$ cat config.mk
export PLATFORM = asap7
export DESIGN_NAME = usb_reply_arbiter
export DESIGN_NICKNAME = d
export VERILOG_FILES = /design/src/rtl/usb_reply_arbiter_pkg.sv /design/src/rtl/usb_reply_arbiter_rr_pick.sv /design/src/rtl/usb_reply_arbiter.sv
export SDC_FILE = /design/constraint.sdc
export NUM_CORES = 1
export LEC_CHECK = 0
export BUFFER_PORTS_ARGS = -buffer_cell BUFx4_ASAP7_75t_R
export CORE_MARGIN = 0.5
export CORE_UTILIZATION = 51
export CORNER = BC
export DETAILED_ROUTE_END_ITERATION = 8
export PLACE_DENSITY = 0.83
export SLEW_MARGIN = 5
export SYNTH_ARGS = -nofsm -noshare
export SYNTH_HDL_FRONTEND = slang
export SYNTH_SLANG_ARGS = --single-unit
$ cat constraint.sdc
# times in ps, capacitances in fF
create_clock -name CLK_48 -period 190 [get_ports CLK_48]
set_clock_uncertainty 10 [all_clocks]
set_input_delay 19 -clock CLK_48 [delete_from_list [all_inputs] [get_ports CLK_48]]
set_output_delay 19 -clock CLK_48 [all_outputs]
set_load 0.5 [all_outputs]
$ cat src/rtl/usb_reply_arbiter_pkg.sv
// Shared definitions for the USB reply arbiter and the command interface.
package usb_reply_arbiter_pkg;

  typedef enum logic {
    IDLE  = 1'b0,
    ISSUE = 1'b1
  } arb_state_t;

  localparam int unsigned TAG_BYTE_W = 8;

  // Bit positions of the tag byte (the MS byte of a reply word).
  function automatic int unsigned tag_msb(input int unsigned reply_bytes);
    return reply_bytes * 8 - 1;
  endfunction

  function automatic int unsigned tag_lsb(input int unsigned reply_bytes);
    return reply_bytes * 8 - TAG_BYTE_W;
  endfunction

endpackage

$ cat src/rtl/usb_reply_arbiter_rr_pick.sv
// Round-robin priority picker: first set bit of pending scanning upward from ptr.
module usb_reply_arbiter_rr_pick #(
  parameter int unsigned N    = 4,
  parameter int unsigned ID_W = $clog2(N)
) (
  input  logic [N-1:0]    pending,
  input  logic [ID_W-1:0] ptr,
  output logic [ID_W-1:0] winner,
  output logic            found
);

  // Scan ptr, ptr+1, ..., N-1, 0, ..., ptr-1 and keep the first pending index.
  always_comb begin
    int unsigned idx;
    idx    = 0;
    winner = '0;
    found  = 1'b0;
    for (int unsigned i = 0; i < N; i++) begin
      idx = (32'(ptr) + i) % N;
      if (!found && pending[ID_W'(idx)]) begin
        winner = ID_W'(idx);
        found  = 1'b1;
      end
    end
  end

endmodule

$ cat src/rtl/usb_reply_arbiter.sv
// Round-robin arbiter sharing the single USB reply port among N_REQ requesters,
// each with a one-entry holding slot.
module usb_reply_arbiter
  import usb_reply_arbiter_pkg::*;
#(
  parameter int unsigned N_REQ       = 4,
  parameter int unsigned REPLY_BYTES = 4,
  parameter int unsigned TAG_REPLIES = 1,
  parameter int unsigned ID_W        = $clog2(N_REQ)
) (
  input  logic                           CLK_48,
  input  logic                           RESET_N,
  input  logic [N_REQ-1:0]               i_req,
  input  logic [N_REQ*REPLY_BYTES*8-1:0] i_req_data,
  output logic [N_REQ-1:0]               o_req_ready,
  input  logic                           i_busy,
  output logic                           o_reply,
  output logic [REPLY_BYTES*8-1:0]       o_data,
  output logic [ID_W-1:0]                o_grant_id,
  output logic [N_REQ-1:0]               o_pending
);

  localparam int unsigned DW      = REPLY_BYTES * 8;
  localparam int unsigned TAG_MSB = tag_msb(REPLY_BYTES);
  localparam int unsigned TAG_LSB = tag_lsb(REPLY_BYTES);

  arb_state_t       state;
  logic [DW-1:0]    slot_data [N_REQ];
  logic [N_REQ-1:0] pending;
  logic [N_REQ-1:0] ready;
  logic [N_REQ-1:0] accept;
  logic [N_REQ-1:0] grant_mask;
  logic [ID_W-1:0]  ptr;
  logic [ID_W-1:0]  ptr_next;
  logic [ID_W-1:0]  winner;
  logic             found;
  logic             do_grant;
  logic [DW-1:0]    win_word;

  usb_reply_arbiter_rr_pick #(
    .N    (N_REQ),
    .ID_W (ID_W)
  ) u_rr_pick (
    .pending (pending),
    .ptr     (ptr),
    .winner  (winner),
    .found   (found)
  );

  assign accept      = i_req & ready;
  assign do_grant    = (state == IDLE) && found && !i_busy;
  assign ptr_next    = (winner == ID_W'(N_REQ - 1)) ? '0 : winner + 1'b1;
  assign o_req_ready = ready;
  assign o_pending   = pending;

  // One-hot mask of the slot being granted this cycle.
  always_comb begin
    grant_mask = '0;
    if (do_grant) grant_mask[winner] = 1'b1;
  end

  // Winning slot's word, with the source index stamped into the MS byte if enabled.
  always_comb begin
    win_word = slot_data[winner];
    if (TAG_REPLIES != 0) win_word[TAG_MSB:TAG_LSB] = TAG_BYTE_W'(winner);
  end

  // Slot storage: latch a requester's word when its slot accepts.
  always_ff @(posedge CLK_48) begin
    for (int unsigned k = 0; k < N_REQ; k++) begin
      if (accept[k]) slot_data[k] <= i_req_data[k*DW +: DW];
    end
  end

  // Slot bookkeeping and IDLE/ISSUE FSM with registered reply outputs.
  // ready follows the pre-edge pending state, so a granted slot stays
  // not-ready for one extra edge and cannot be refilled while being granted.
  always_ff @(posedge CLK_48 or negedge RESET_N) begin
    if (!RESET_N) begin
      state      <= IDLE;
      ptr        <= '0;
      pending    <= '0;
      ready      <= '0;
      o_reply    <= 1'b0;
      o_data     <= '0;
      o_grant_id <= '0;
    end else begin
      pending <= (pending & ~grant_mask) | accept;
      ready   <= ~pending & ~accept;
      case (state)
        IDLE: begin
          if (do_grant) begin
            state      <= ISSUE;
            o_reply    <= 1'b1;
            o_data     <= win_word;
            o_grant_id <= winner;
            ptr        <= ptr_next;
          end
        end
        ISSUE: begin
          state   <= IDLE;
          o_reply <= 1'b0;
        end
        default: begin
          state   <= IDLE;
          o_reply <= 1'b0;
        end
      endcase
    end
  end

endmodule

==> results of run 1 <==
[cell usage in the layout, fill, tap and decap left out, drive strengths merged]
| cell type | synthesis | final |
|---|---|---|
| DFFASRHQN | 38 | 38 |
| CKINVDC | 0 | 5 |
| OR2 | 1 | 1 |
| AND4 | 51 | 51 |
| AO211 | 24 | 24 |
| OAI21 | 24 | 24 |
| BUF | 90 | 603 |
| AO21 | 92 | 92 |
| TIELO | 1 | 6 |
| AOI221 | 26 | 26 |
| XNOR2 | 1 | 1 |
| OR3 | 3 | 3 |
| AO32 | 1 | 1 |
| INV | 87 | 96 |
| NOR2 | 40 | 40 |
| TIEHI | 1 | 38 |
| AND2 | 56 | 56 |
| OA21 | 16 | 16 |
| OR4 | 48 | 48 |
| DFFHQN | 96 | 96 |
| AOI21 | 1 | 1 |
| NAND2 | 40 | 40 |
| AO221 | 26 | 26 |
| AND3 | 46 | 46 |
[sequential cells by signal (all words and copies together), names as in the netlist]
signal	cells
o_data	24
o_grant_id	2
o_pending	4
o_reply	1
o_req_ready	4
ptr	2
slot_data	96
state	1
[metal layers]
metal | share of wire (%) | track usage (%) | vias up | wire length [um]
M7 | 0 | 0 | - | 0
M6 | 0 | 0 | 0 | 0
M5 | 3.7 | 4.20 | 0 | 117
M4 | 11 | 3.33 | 147 | 360
M3 | 53 | 29.2 | 959 | 1680
M2 | 32 | 32.2 | 5387 | 1030
M1 | - | - | 3912 | -
[worst max-delay path, cell delays in order (launching register included)]
cell and delay (ps):
DFFASRHQNx1 52, BUFx3 20, INVx2 7, BUFx3 14, AND3x1 22, AOI221x1 18
BUFx6f 22, BUFx4f 15, OR4x1 27, AND4x1 14
[power by group through the flow]
| stage | Clock [mW] | Combinational, mW | Sequential (mW) |
|---|---|---|---|
| floorplan | 0 | 3.46 | 2.37 |
| global placement | 0 | 4.11 | 2.43 |
| detailed placement | 0 | 4.13 | 2.44 |
| CTS | 1.18 | 4.81 | 2.41 |
| global route | 1.22 | 5.27 | 2.45 |
| finish | 1.19 | 5.12 | 2.43 |
[path summary, 6_finish.rpt]
check                                   endpoint  slack (ps)  cells after the start
worst max-delay path                  o_data[22]         -40                      9
worst min-delay path            slot_data[1][15]         0.8                      3
worst max register to register        o_data[22]         -40                      9
worst min register to register  slot_data[1][15]          37                      2
max in group asynchronous              o_data[0]         128                      4
min in group asynchronous         o_req_ready[3]           6                      4
[what timing repair did]
item,4_1_cts,5_1_grt
hold buffers,224,143
pin swaps,9,10
cloned,11,0
setup endpoints to repair,38,39
hold endpoints to repair,136,81
setup buffers,9,6
gates resized for setup,33,6
[area by class of cell]
cell class                      instances  area [um^2]  share of cell area (%)
Clock buffer                           18         3.81                    2.34
Clock inverter                         14         2.64                    1.62
Inverter                               87         3.94                    2.42
Multi-Input combinational cell        496         54.5                    33.5
Sequential cell                       134         42.4                    26.1
Tap cell                              106         3.09                    1.90
Tie cell                               44         1.92                    1.18
Timing Repair Buffer                  585         50.2                    30.9
[cell families (layout without fill, tap and decap cells)]
family	Yosys count	count (layout)	share of synthesized area, %
and+or+nand+nor	285	285	24.8
DFF	134	134	39.3
buffers and inverters	177	704	10.3
AOI/OAI and AO/OA	210	210	25.4
other	2	44	0.0811
xor gates and xnor gates	1	1	0.162
[stage by stage]
step / utilization (%) / power (mW) / TNS, ps / hold WS (ps)
CTS: 73.1 / 8.40 / -868 / -26.7
floorplan: - / 5.82 / -556 / -7.90
global placement: 60.9 / 6.54 / -775 / 24.5
finish: 78.4 / 8.74 / -1098 / 0.822
detailed placement: 60.9 / 6.57 / -848 / 22.9
global route: 78.4 / 8.94 / -1163 / -1.61
==> run summary, run 1 <==
Max Cap Viol -> 0
Sw Ratio -> 38.7%
Post-route DRC -> 0
Clk pin slew, worst setup/hold paths -> 13 ps
Cell Area, Synth -> 108 um^2
Crit. End Element -> flip-flop
Worst Path Max Fanout -> 5
Hold_sp -> i_req[1]
Synth Register Bits -> 134
Layout net count -> 1500
Die Width -> 15.5 um
Count leader, synth -> DFFHQNx1
Slew @ Worst Pin -> 134 ps
DRT Pass-1 Iters -> 6
N_diodes -> 0
First-pass GRT wire length -> 4.40 mm
Fraction of power consumed by the clock network -> 13.6%
Sequential power share -> 27.8%
Final hold viol count -> 0
Power Density -> 53800 nW/um^2
Antenna viol nets, final -> 0
Slew Viols, Final -> 0
H-tree levels -> 4
Crit share post-route -> 121%
Core Rows -> 53
Startpoint types -> flip-flop
Synth warn -> 2
P_int -> 5.36 mW
RSZ-0062 raised after global routing -> true
Synth cell count leaders -> DFFHQNx1, AO21x1, INVx1
Root Driver -> BUFx4
Vias in the first global route -> 8842
Syn-to-layout area delta -> 50.5%
Final worst setup slack -> -39.9 ps
Fin cells -> 1484
Worst skew pair latency -> 64 ps
Routed wire length -> 3.19 mm
Pin count of the biggest net entering global routing -> 39
Number of DRC violations after detailed-routing iteration 0 -> 412
Sequential area share after synthesis -> 39.3%
Area contributors post-synth -> DFFHQNx1, DFFASRHQNx1, AO21x1, AO211x2, AOI221x1
Design area -> 162 um^2
Top FF cell, synth -> DFFHQNx1
Synth cell types -> 33
Dpl cell area -> 126 um^2
Area leader, netlist -> DFFHQNx1
Core outline area -> 207 um^2
Share of the synthesized area in the top cell type -> 25.9%
Leakage -> 96.3 nW
Worst r2r src -> ptr[1]
Wire per inst -> 2.15 um
Final GP Congestion -> 0.591
Num Clock Sinks -> 134
Die area -> 242 um^2
Failing checks -> setup timing
Clock tree from TritonCTS -> built
Setup crit start -> ptr[1]
Peak supply drop -> 19100 uV
Initial cell density of the core -> 52.1%
Critical Path AT -> 277 ps
Filler Cell Count -> 737
CP Data Required Time -> 237 ps
Global Route Usage Sum -> 14.2%
Syn Area/Cell -> 0.133 um^2
Slew headroom -> 58.0%
Placed insts -> 1062
Hold Path Class -> in2reg
Port Buffers -> 139
Post-synth ARST share -> 28.4%
Combinational Power Share -> 58.6%
Fmax -> 4.35 GHz
Switch Pwr -> 3.38 mW
Share of cells above drive strength 1 -> 54.0%
Pre-CTS WS -> -32.9 ps
Status -> finished, violations left
IO Count -> 178
Vias per cell -> 7.01
Fin crit period -> 230 ps
WS Path Type -> reg2reg
DP Wirelength -> 1.70 mm
Total CTS buffers -> 17
Clock buffer depth -> 2
DR vias -> 10400
Vert. Die Dim -> 15.5 um
Post-Synthesis Cells -> 809
GRT overflow -> 0
Setup violators final -> 35
Power figures use the tool's default switching activity.
==> run 2, diff against run 1 <==
--- a/config.mk
+++ b/config.mk
@@ -7,11 +7,13 @@
 export LEC_CHECK = 0
 export BUFFER_PORTS_ARGS = -buffer_cell BUFx4_ASAP7_75t_R
 export CORE_MARGIN = 0.5
-export CORE_UTILIZATION = 51
+export CORE_UTILIZATION = 49
 export CORNER = BC
 export DETAILED_ROUTE_END_ITERATION = 8
-export PLACE_DENSITY = 0.83
+export PLACE_DENSITY = 0.82
 export SLEW_MARGIN = 5
 export SYNTH_ARGS = -nofsm -noshare
 export SYNTH_HDL_FRONTEND = slang
+export SYNTH_HIERARCHICAL = 1
+export SYNTH_MINIMUM_KEEP_SIZE = 0
 export SYNTH_SLANG_ARGS = --single-unit
==> run 2 against run 1 <==
  * The flow still finishes with violations (setup timing)
  * Sequential share of layout area rose by 5.4 points
  * Via count down 20%
  * Final area shrank 17%
  * Combinational power shrank 30%
  * Power decreased by 20%
  * Clock-buffer cell count is 8 higher
  * Register-to-register slack improved by 11 ps
  * First-iteration DRC count fell by 65%
  * Sequential power fell by 7%
  * Wire length down 25%
  * Critical path type unchanged
  * Highest routed layer unchanged
==> run summary, run 2 <==
Global Route Usage Sum -> 13.1% (-1.1 points)
Design area -> 135 um^2 (-17%)
RSZ-0062 raised after global routing -> true
Vias per cell -> 6.42 (-8.4%)
Die Width -> 14.3 um (-8.0%)
Critical path cell sequence -> INVx2 > INVx2 > AO221x1 > AOI22x1 > BUFx6f > BUFx6f > NAND2x1 > OA21x2 > OA222x2
Hold slack -> 2.81 ps (+1.98 ps)
Fin cells -> 1295 (-13%)
Top FF cell, synth -> DFFHQNx1
Leakage -> 79.3 nW (-18%)
Worst Path Max Fanout -> 11 (+6)
Reg2reg setup slack -> -29 ps (+11 ps)
Setup violators final -> 32 (-8.6%)
Crit. End Element -> flip-flop
Top flop regs -> slot_data: 96 flops, o_data: 24 flops
Dpl cell area -> 106 um^2 (-16%)
H-tree levels -> 4 (unchanged)
IO Count -> 178 (unchanged)
Syn-to-layout area delta -> 55.3%
Clk pin slew, worst setup/hold paths -> 12 ps (about the same)
N_diodes -> 0 (unchanged)
Post-route DRC -> 0 (unchanged)
CP Data Required Time -> 225 ps (-12 ps)
Most frequent cells in the layout -> BUFx2, BUFx4, INVx1
DRT Pass-1 Iters -> 4 (-2)
Filler Cell Count -> 691 (-6.2%)
Initial cell density of the core -> 49.5% (-2.6 points)
Share of the synthesized area in the top cell type -> 32.3% (+6.3 points)
Critical Path AT -> 254 ps (-22 ps)
Clock tree from TritonCTS -> built
Worst r2r src -> o_pending[1]
Clock buffer depth -> 2 (unchanged)
FF-to-FF path depth -> 9 (unchanged)
Pre-CTS WS -> -25.5 ps (+7.45 ps)
Post-Synthesis Cells -> 678 (-16%)
Hold Crit Endpoint -> slot_data[3][3]
Final hold viol count -> 0 (unchanged)
WS Path Type -> reg2reg
Synth warn -> 82 (+80)
Worst skew pair latency -> 62 ps (about the same)
Layout net count -> 1319 (-12%)
CP max-delay cell -> DFFASRHQNx1
Max Cap Viol -> 0 (unchanged)
DP Wirelength -> 1.35 mm (-21%)
Synth Register Bits -> 134 (unchanged)
Status -> finished, violations left
Pwr Total -> 6.96 mW (-20%)
Sw Ratio -> 33.1% (-5.6 points)
Fmax -> 4.56 GHz (+4.8%)
Fraction of power consumed by the clock network -> 15.9% (+2.3 points)
Post-synth ARST share -> 28.4% (unchanged)
Slew Viols, Final -> 0 (unchanged)
Crit Reg-Reg Endpoint -> o_data[19]
Sequential standard cell area -> 42.4 um^2 (unchanged)
Num Clock Sinks -> 134 (unchanged)
Startpoint types -> flip-flop
Synth cell types -> 25 (-24%)
Core Rows -> 49 (-7.5%)
Antenna viol nets, final -> 0 (unchanged)
Peak supply drop -> 14600 uV (-24%)
Share of cells above drive strength 1 -> 50.5% (-3.4 points)
Slew headroom -> 60.2% (+2.2 points)
Final GP Congestion -> 0.582 (-1.5%)
Vert. Die Dim -> 14.3 um (-8.0%)
Number of DRC violations after detailed-routing iteration 0 -> 145 (-65%)
Sequential power share -> 32.5% (+4.7 points)
Core outline area -> 175 um^2 (-15%)
Sequential area share after synthesis -> 48.9% (+9.6 points)
Routed wire length -> 2.38 mm (-25%)
Syn Area/Cell -> 0.128 um^2 (-4.1%)
Count leader, synth -> INVx1
Vias in the first global route -> 7220 (-18%)
Footprint of the multi-input gates -> 33.7 um^2 (-38%)
Slew @ Worst Pin -> 127 ps (-6.90 ps)
Wire per inst -> 1.84 um (-14%)
Power Density -> 51700 nW/um^2 (-3.9%)
Hold_sp -> i_req[3]
Placed insts -> 949 (-11%)
Root Driver -> BUFx4
Area leader, netlist -> DFFHQNx1
DR vias -> 8316 (-20%)
GRT overflow -> 0 (unchanged)
Final core occ -> 76.9% (-1.5 points)
Max reg flops -> 96 (unchanged)
Crit share post-route -> 115% (-5.6 points)
Most common cell after layout, fill and taps aside -> BUFx2
Cell Area, Synth -> 86.7 um^2 (-20%)
Synth cell count leaders -> INVx1, AO21x1, DFFHQNx1
Die area -> 205 um^2 (-15%)
Hold path depth -> 4 (+1)
Max incr delay on CP -> 45 ps (-7 ps)
Hold Path Class -> in2reg
Fin crit period -> 219 ps (-10.6 ps)
Final worst setup slack -> -29.3 ps (+10.6 ps)
Total CTS buffers -> 17 (unchanged)
Failing checks -> setup timing
Pin count of the biggest net entering global routing -> 39 (unchanged)
Setup crit start -> o_pending[1]
Setup TNS -> -741 ps (+357 ps)
Switch Pwr -> 2.30 mW (-32%)
Largest register by flop count -> slot_data
P_int -> 4.66 mW (-13%)
Combinational Power Share -> 51.6% (-7.0 points)
Port Buffers -> 139 (unchanged)
Area contributors post-synth -> DFFHQNx1, DFFASRHQNx1, AO21x1, AND3x1, INVx1
First-pass GRT wire length -> 3.46 mm (-21%)
[run 2: cell families after synthesis]
family          share of synthesized area (%)
flops                                    48.9
simple gates                             16.6
other cells                             0.101
xor+xnor                                0.185
buf+inv                                  12.1
compound gates                           22.1
[run 2: layout make-up]
cell class                      instances  area share (%)
Inverter                              143            4.85
Sequential cell                       134            31.5
Timing Repair Buffer                  496            31.3
Tie cell                               44            1.43
Clock inverter                          6           0.347
Multi-Input combinational cell        348            25.0
Clock buffer                           26            3.43
Tap cell                               98            2.12
[run 2: worst max-delay path by stage]
stage	endpoint	cells past startpoint
6_report	o_data[19]	9
3_5_place_dp	o_data[2]	8
4_1_cts	o_data[19]	9
2_1_floorplan	o_data[16]	8
5_1_grt	o_data[19]	9
3_3_place_gp	o_data[3]	9
[run 2: worst max-delay path: cells and delay by family (launching register included)]
family	cells	cell delay [ps]
AOI/OAI and AO/OA	4	78
buffers and inverters	4	55
DFF	1	45
and+or+nand+nor	1	10
[run 2: timing repair]
item	in CTS	in global routing
endpoints found under the hold margin	139	39
resized for setup	17	1
setup buffers	5	3
pin swaps	0	1
hold buffers	200	101
gates cloned	4	1
endpoints found under the setup margin	35	34
[run 2: routing by layer]
metal	track usage, %	part of all wire (%)	wire, um
M6	0	0	0
M2	30.6	36	852
M4	3.27	10	241
M5	3.41	2.6	61
M7	0	0	0
M3	26.5	51	1230
[run 2: power groups by stage]
| stage | Combinational [mW] | Sequential (mW) | Clock (mW) |
|---|---|---|---|
| CTS | 3.44 | 2.25 | 1.11 |
| global route | 3.72 | 2.28 | 1.15 |
| finish | 3.59 | 2.26 | 1.11 |
| floorplan | 2.48 | 2.24 | 0 |
| global placement | 3.09 | 2.27 | 0 |
| detailed placement | 3.12 | 2.27 | 0 |
==> run 3, diff against run 2 <==
--- a/config.mk
+++ b/config.mk
@@ -6,7 +6,7 @@
 export NUM_CORES = 1
 export LEC_CHECK = 0
 export BUFFER_PORTS_ARGS = -buffer_cell BUFx4_ASAP7_75t_R
-export CORE_MARGIN = 0.5
+export CORE_MARGIN = 1.5
 export CORE_UTILIZATION = 49
 export CORNER = BC
 export DETAILED_ROUTE_END_ITERATION = 8
==> run 3 against run 2 <==
  * The flow still finishes with violations (setup timing)
  * Critical endpoint is now o_data[8]
  * Setup slack got worse by 5.5 ps
  * Die area rose by 30%
  * Critical path type unchanged
  * Worst hold slack got worse by 0.71 ps
  * Clock-buffer cell count rose by 1
  * Fmax fell by 2.5%
  * Final area rose by 3.4%
  * Cell count rose by 1.1%
  * Non-clock buffer count rose by 16
  * Largest power group unchanged
==> run summary, run 3 (same netlist as run 2, synthesis figures left out) <==
Status -> finished, violations left
Failing checks -> setup timing
Final worst setup slack -> -34.9 ps (-5.53 ps)
Core outline area -> 172 um^2 (-1.6%)
GRT overflow -> 0 (unchanged)
Pin count of the biggest net entering global routing -> 39 (unchanged)
Most common cell after layout, fill and taps aside -> BUFx2
WS Path Type -> reg2reg
Clock tree from TritonCTS -> built
Most frequent cells in the layout -> BUFx2, BUFx4, INVx1
Wire per inst -> 2.09 um (+14%)
Slew Viols, Final -> 0 (unchanged)
DR vias -> 8538 (+2.7%)
DRT Pass-1 Iters -> 4 (unchanged)
Post-route DRC -> 0 (unchanged)
Critical Path AT -> 261 ps (+7 ps)
Top flop regs -> slot_data: 96 flops, o_data: 24 flops
Die Width -> 16.3 um (+14%)
Layout net count -> 1335 (+1.2%)
Hold_sp -> i_req_data[5]
Syn-to-layout area delta -> 60.5%
DP Wirelength -> 1.50 mm (+11%)
Final core occ -> 80.8% (+3.9 points)
Largest register by flop count -> slot_data
Setup violators final -> 34 (+6.3%)
Power Density -> 54700 nW/um^2 (+5.8%)
Fmax -> 4.45 GHz (-2.5%)
Clock buffer depth -> 2 (unchanged)
IO Count -> 178 (unchanged)
Startpoint types -> flip-flop
Footprint of the multi-input gates -> 34.5 um^2 (+2.3%)
M2 WL -> 890 um (+4.5%)
Filler Cell Count -> 645 (-6.7%)
Peak supply drop -> 15100 uV (+3.2%)
Hold Path Class -> in2reg
DR WL M4 -> 326 um (+35%)
Vias in the first global route -> 7341 (+1.7%)
Sequential standard cell area -> 42.4 um^2 (unchanged)
Worst Path Max Fanout -> 36 (+25)
Share of cells above drive strength 1 -> 52.3% (+1.8 points)
Placed insts -> 945 (-0.42%)
Worst r2r src -> o_pending[1]
Num Clock Sinks -> 134 (unchanged)
Leakage -> 84.3 nW (+6.2%)
Worst skew pair latency -> 64 ps (about the same)
Fin crit period -> 225 ps (+5.53 ps)
CP Data Required Time -> 227 ps (about the same)
Routed wire length -> 2.73 mm (+15%)
Fin cells -> 1309 (+1.1%)
Number of DRC violations after detailed-routing iteration 0 -> 223 (+54%)
Initial cell density of the core -> 50.4% (+0.83 points)
Total CTS buffers -> 17 (unchanged)
WL M3 -> 1.41 mm (+15%)
Crit. End Element -> flip-flop
Die area -> 266 um^2 (+30%)
Crit share post-route -> 118% (+2.9 points)
Vias per cell -> 6.52 (+1.6%)
Setup crit start -> o_pending[1]
RSZ-0062 raised after global routing -> true
Final hold viol count -> 0 (unchanged)
Clk pin slew, worst setup/hold paths -> 12 ps (about the same)
Antenna viol nets, final -> 0 (unchanged)
H-tree levels -> 4 (unchanged)
Slew headroom -> 60.2% (about the same)
Root Driver -> BUFx4
Vert. Die Dim -> 16.3 um (+14%)
Final GP Congestion -> 0.558 (-4.1%)
Pre-CTS WS -> -22.6 ps (+2.84 ps)
N_diodes -> 0 (unchanged)
Max Cap Viol -> 0 (unchanged)
First-pass GRT wire length -> 3.78 mm (+9.2%)
Max reg flops -> 96 (unchanged)
Core Rows -> 48 (-2.0%)
Port Buffers -> 139 (unchanged)
Slew @ Worst Pin -> 127 ps (+0.0437 ps)
Global Route Usage Sum -> 11.2% (-1.9 points)
## run 3: cell count changes in the layout (fill, tap and decap cells not counted), moves of 4 or more
cell,change
BUFx2,+9
BUFx12f,+4
BUFx24,+5
NAND2x1,-13
NAND2x2,+13
## run 3: metal layers
metal  vias to the layer above  share of wire [%]  GRT usage [%]
M7                           -                  0              0
M6                           0                  0              0
M5                           0                4.0           3.48
M4                         105                 12           3.60
M3                         698                 52           23.3
M2                        4503                 33           24.2
M1                        3232                  -              -
## run 3: what timing repair did
action	4_1_cts	5_1_grt
endpoints found under the hold margin	143	46
hold buffers	199	111
setup buffers	5	8
pin swaps	8	4
endpoints found under the setup margin	38	38
gates resized for setup	36	11
cloned	6	3
## run 3: area by class of cell
type | instances | share of cell area, %
repair buffers | 512 | 31.8
flip-flops and latches | 134 | 30.5
multi-input cells | 348 | 24.8
inverters | 143 | 4.69
clock buffers | 27 | 4.60
well taps | 96 | 2.01
tie cells | 44 | 1.38
clock inverters | 5 | 0.293
## run 3: power by group
group          leakage [nW]  switching [mW]  total, mW  internal [mW]
combinational          58.1            1.73       3.88           2.15
clock                  6.56           0.469       1.45          0.980
sequential             19.6           0.294       2.28           1.99
## run 3: worst paths after layout
path	end	slack, ps	cells past startpoint
worst min register to register	o_grant_id[1]	28	1
worst max register to register	o_data[8]	-35	8
max in group asynchronous	o_data[15]	134	4
worst min-delay path	slot_data[0][5]	2	5
min in group asynchronous	o_req_ready[2]	9	4
worst max-delay path	o_data[8]	-35	8
## run 3: stage by stage
step	power, mW	instance area (um^2)	hold WS, ps	setup TNS [ps]
finish	7.61	139	2.09	-933
global route	7.79	139	-0.818	-1115
CTS	7.27	130	-25.6	-690
detailed placement	5.37	106	23.4	-494
global placement	5.33	106	23.6	-433
floorplan	4.73	89.3	-7.90	-652
## run 3: critical path, stage by stage, from the launching register on
cell and delay [ps]:
DFFASRHQNx1 46, INVx2 9, INVx2 7, AO221x1 22, AOI22x1 16, BUFx10 26
NOR2x1 14, AO21x1 16, OA222x2 25
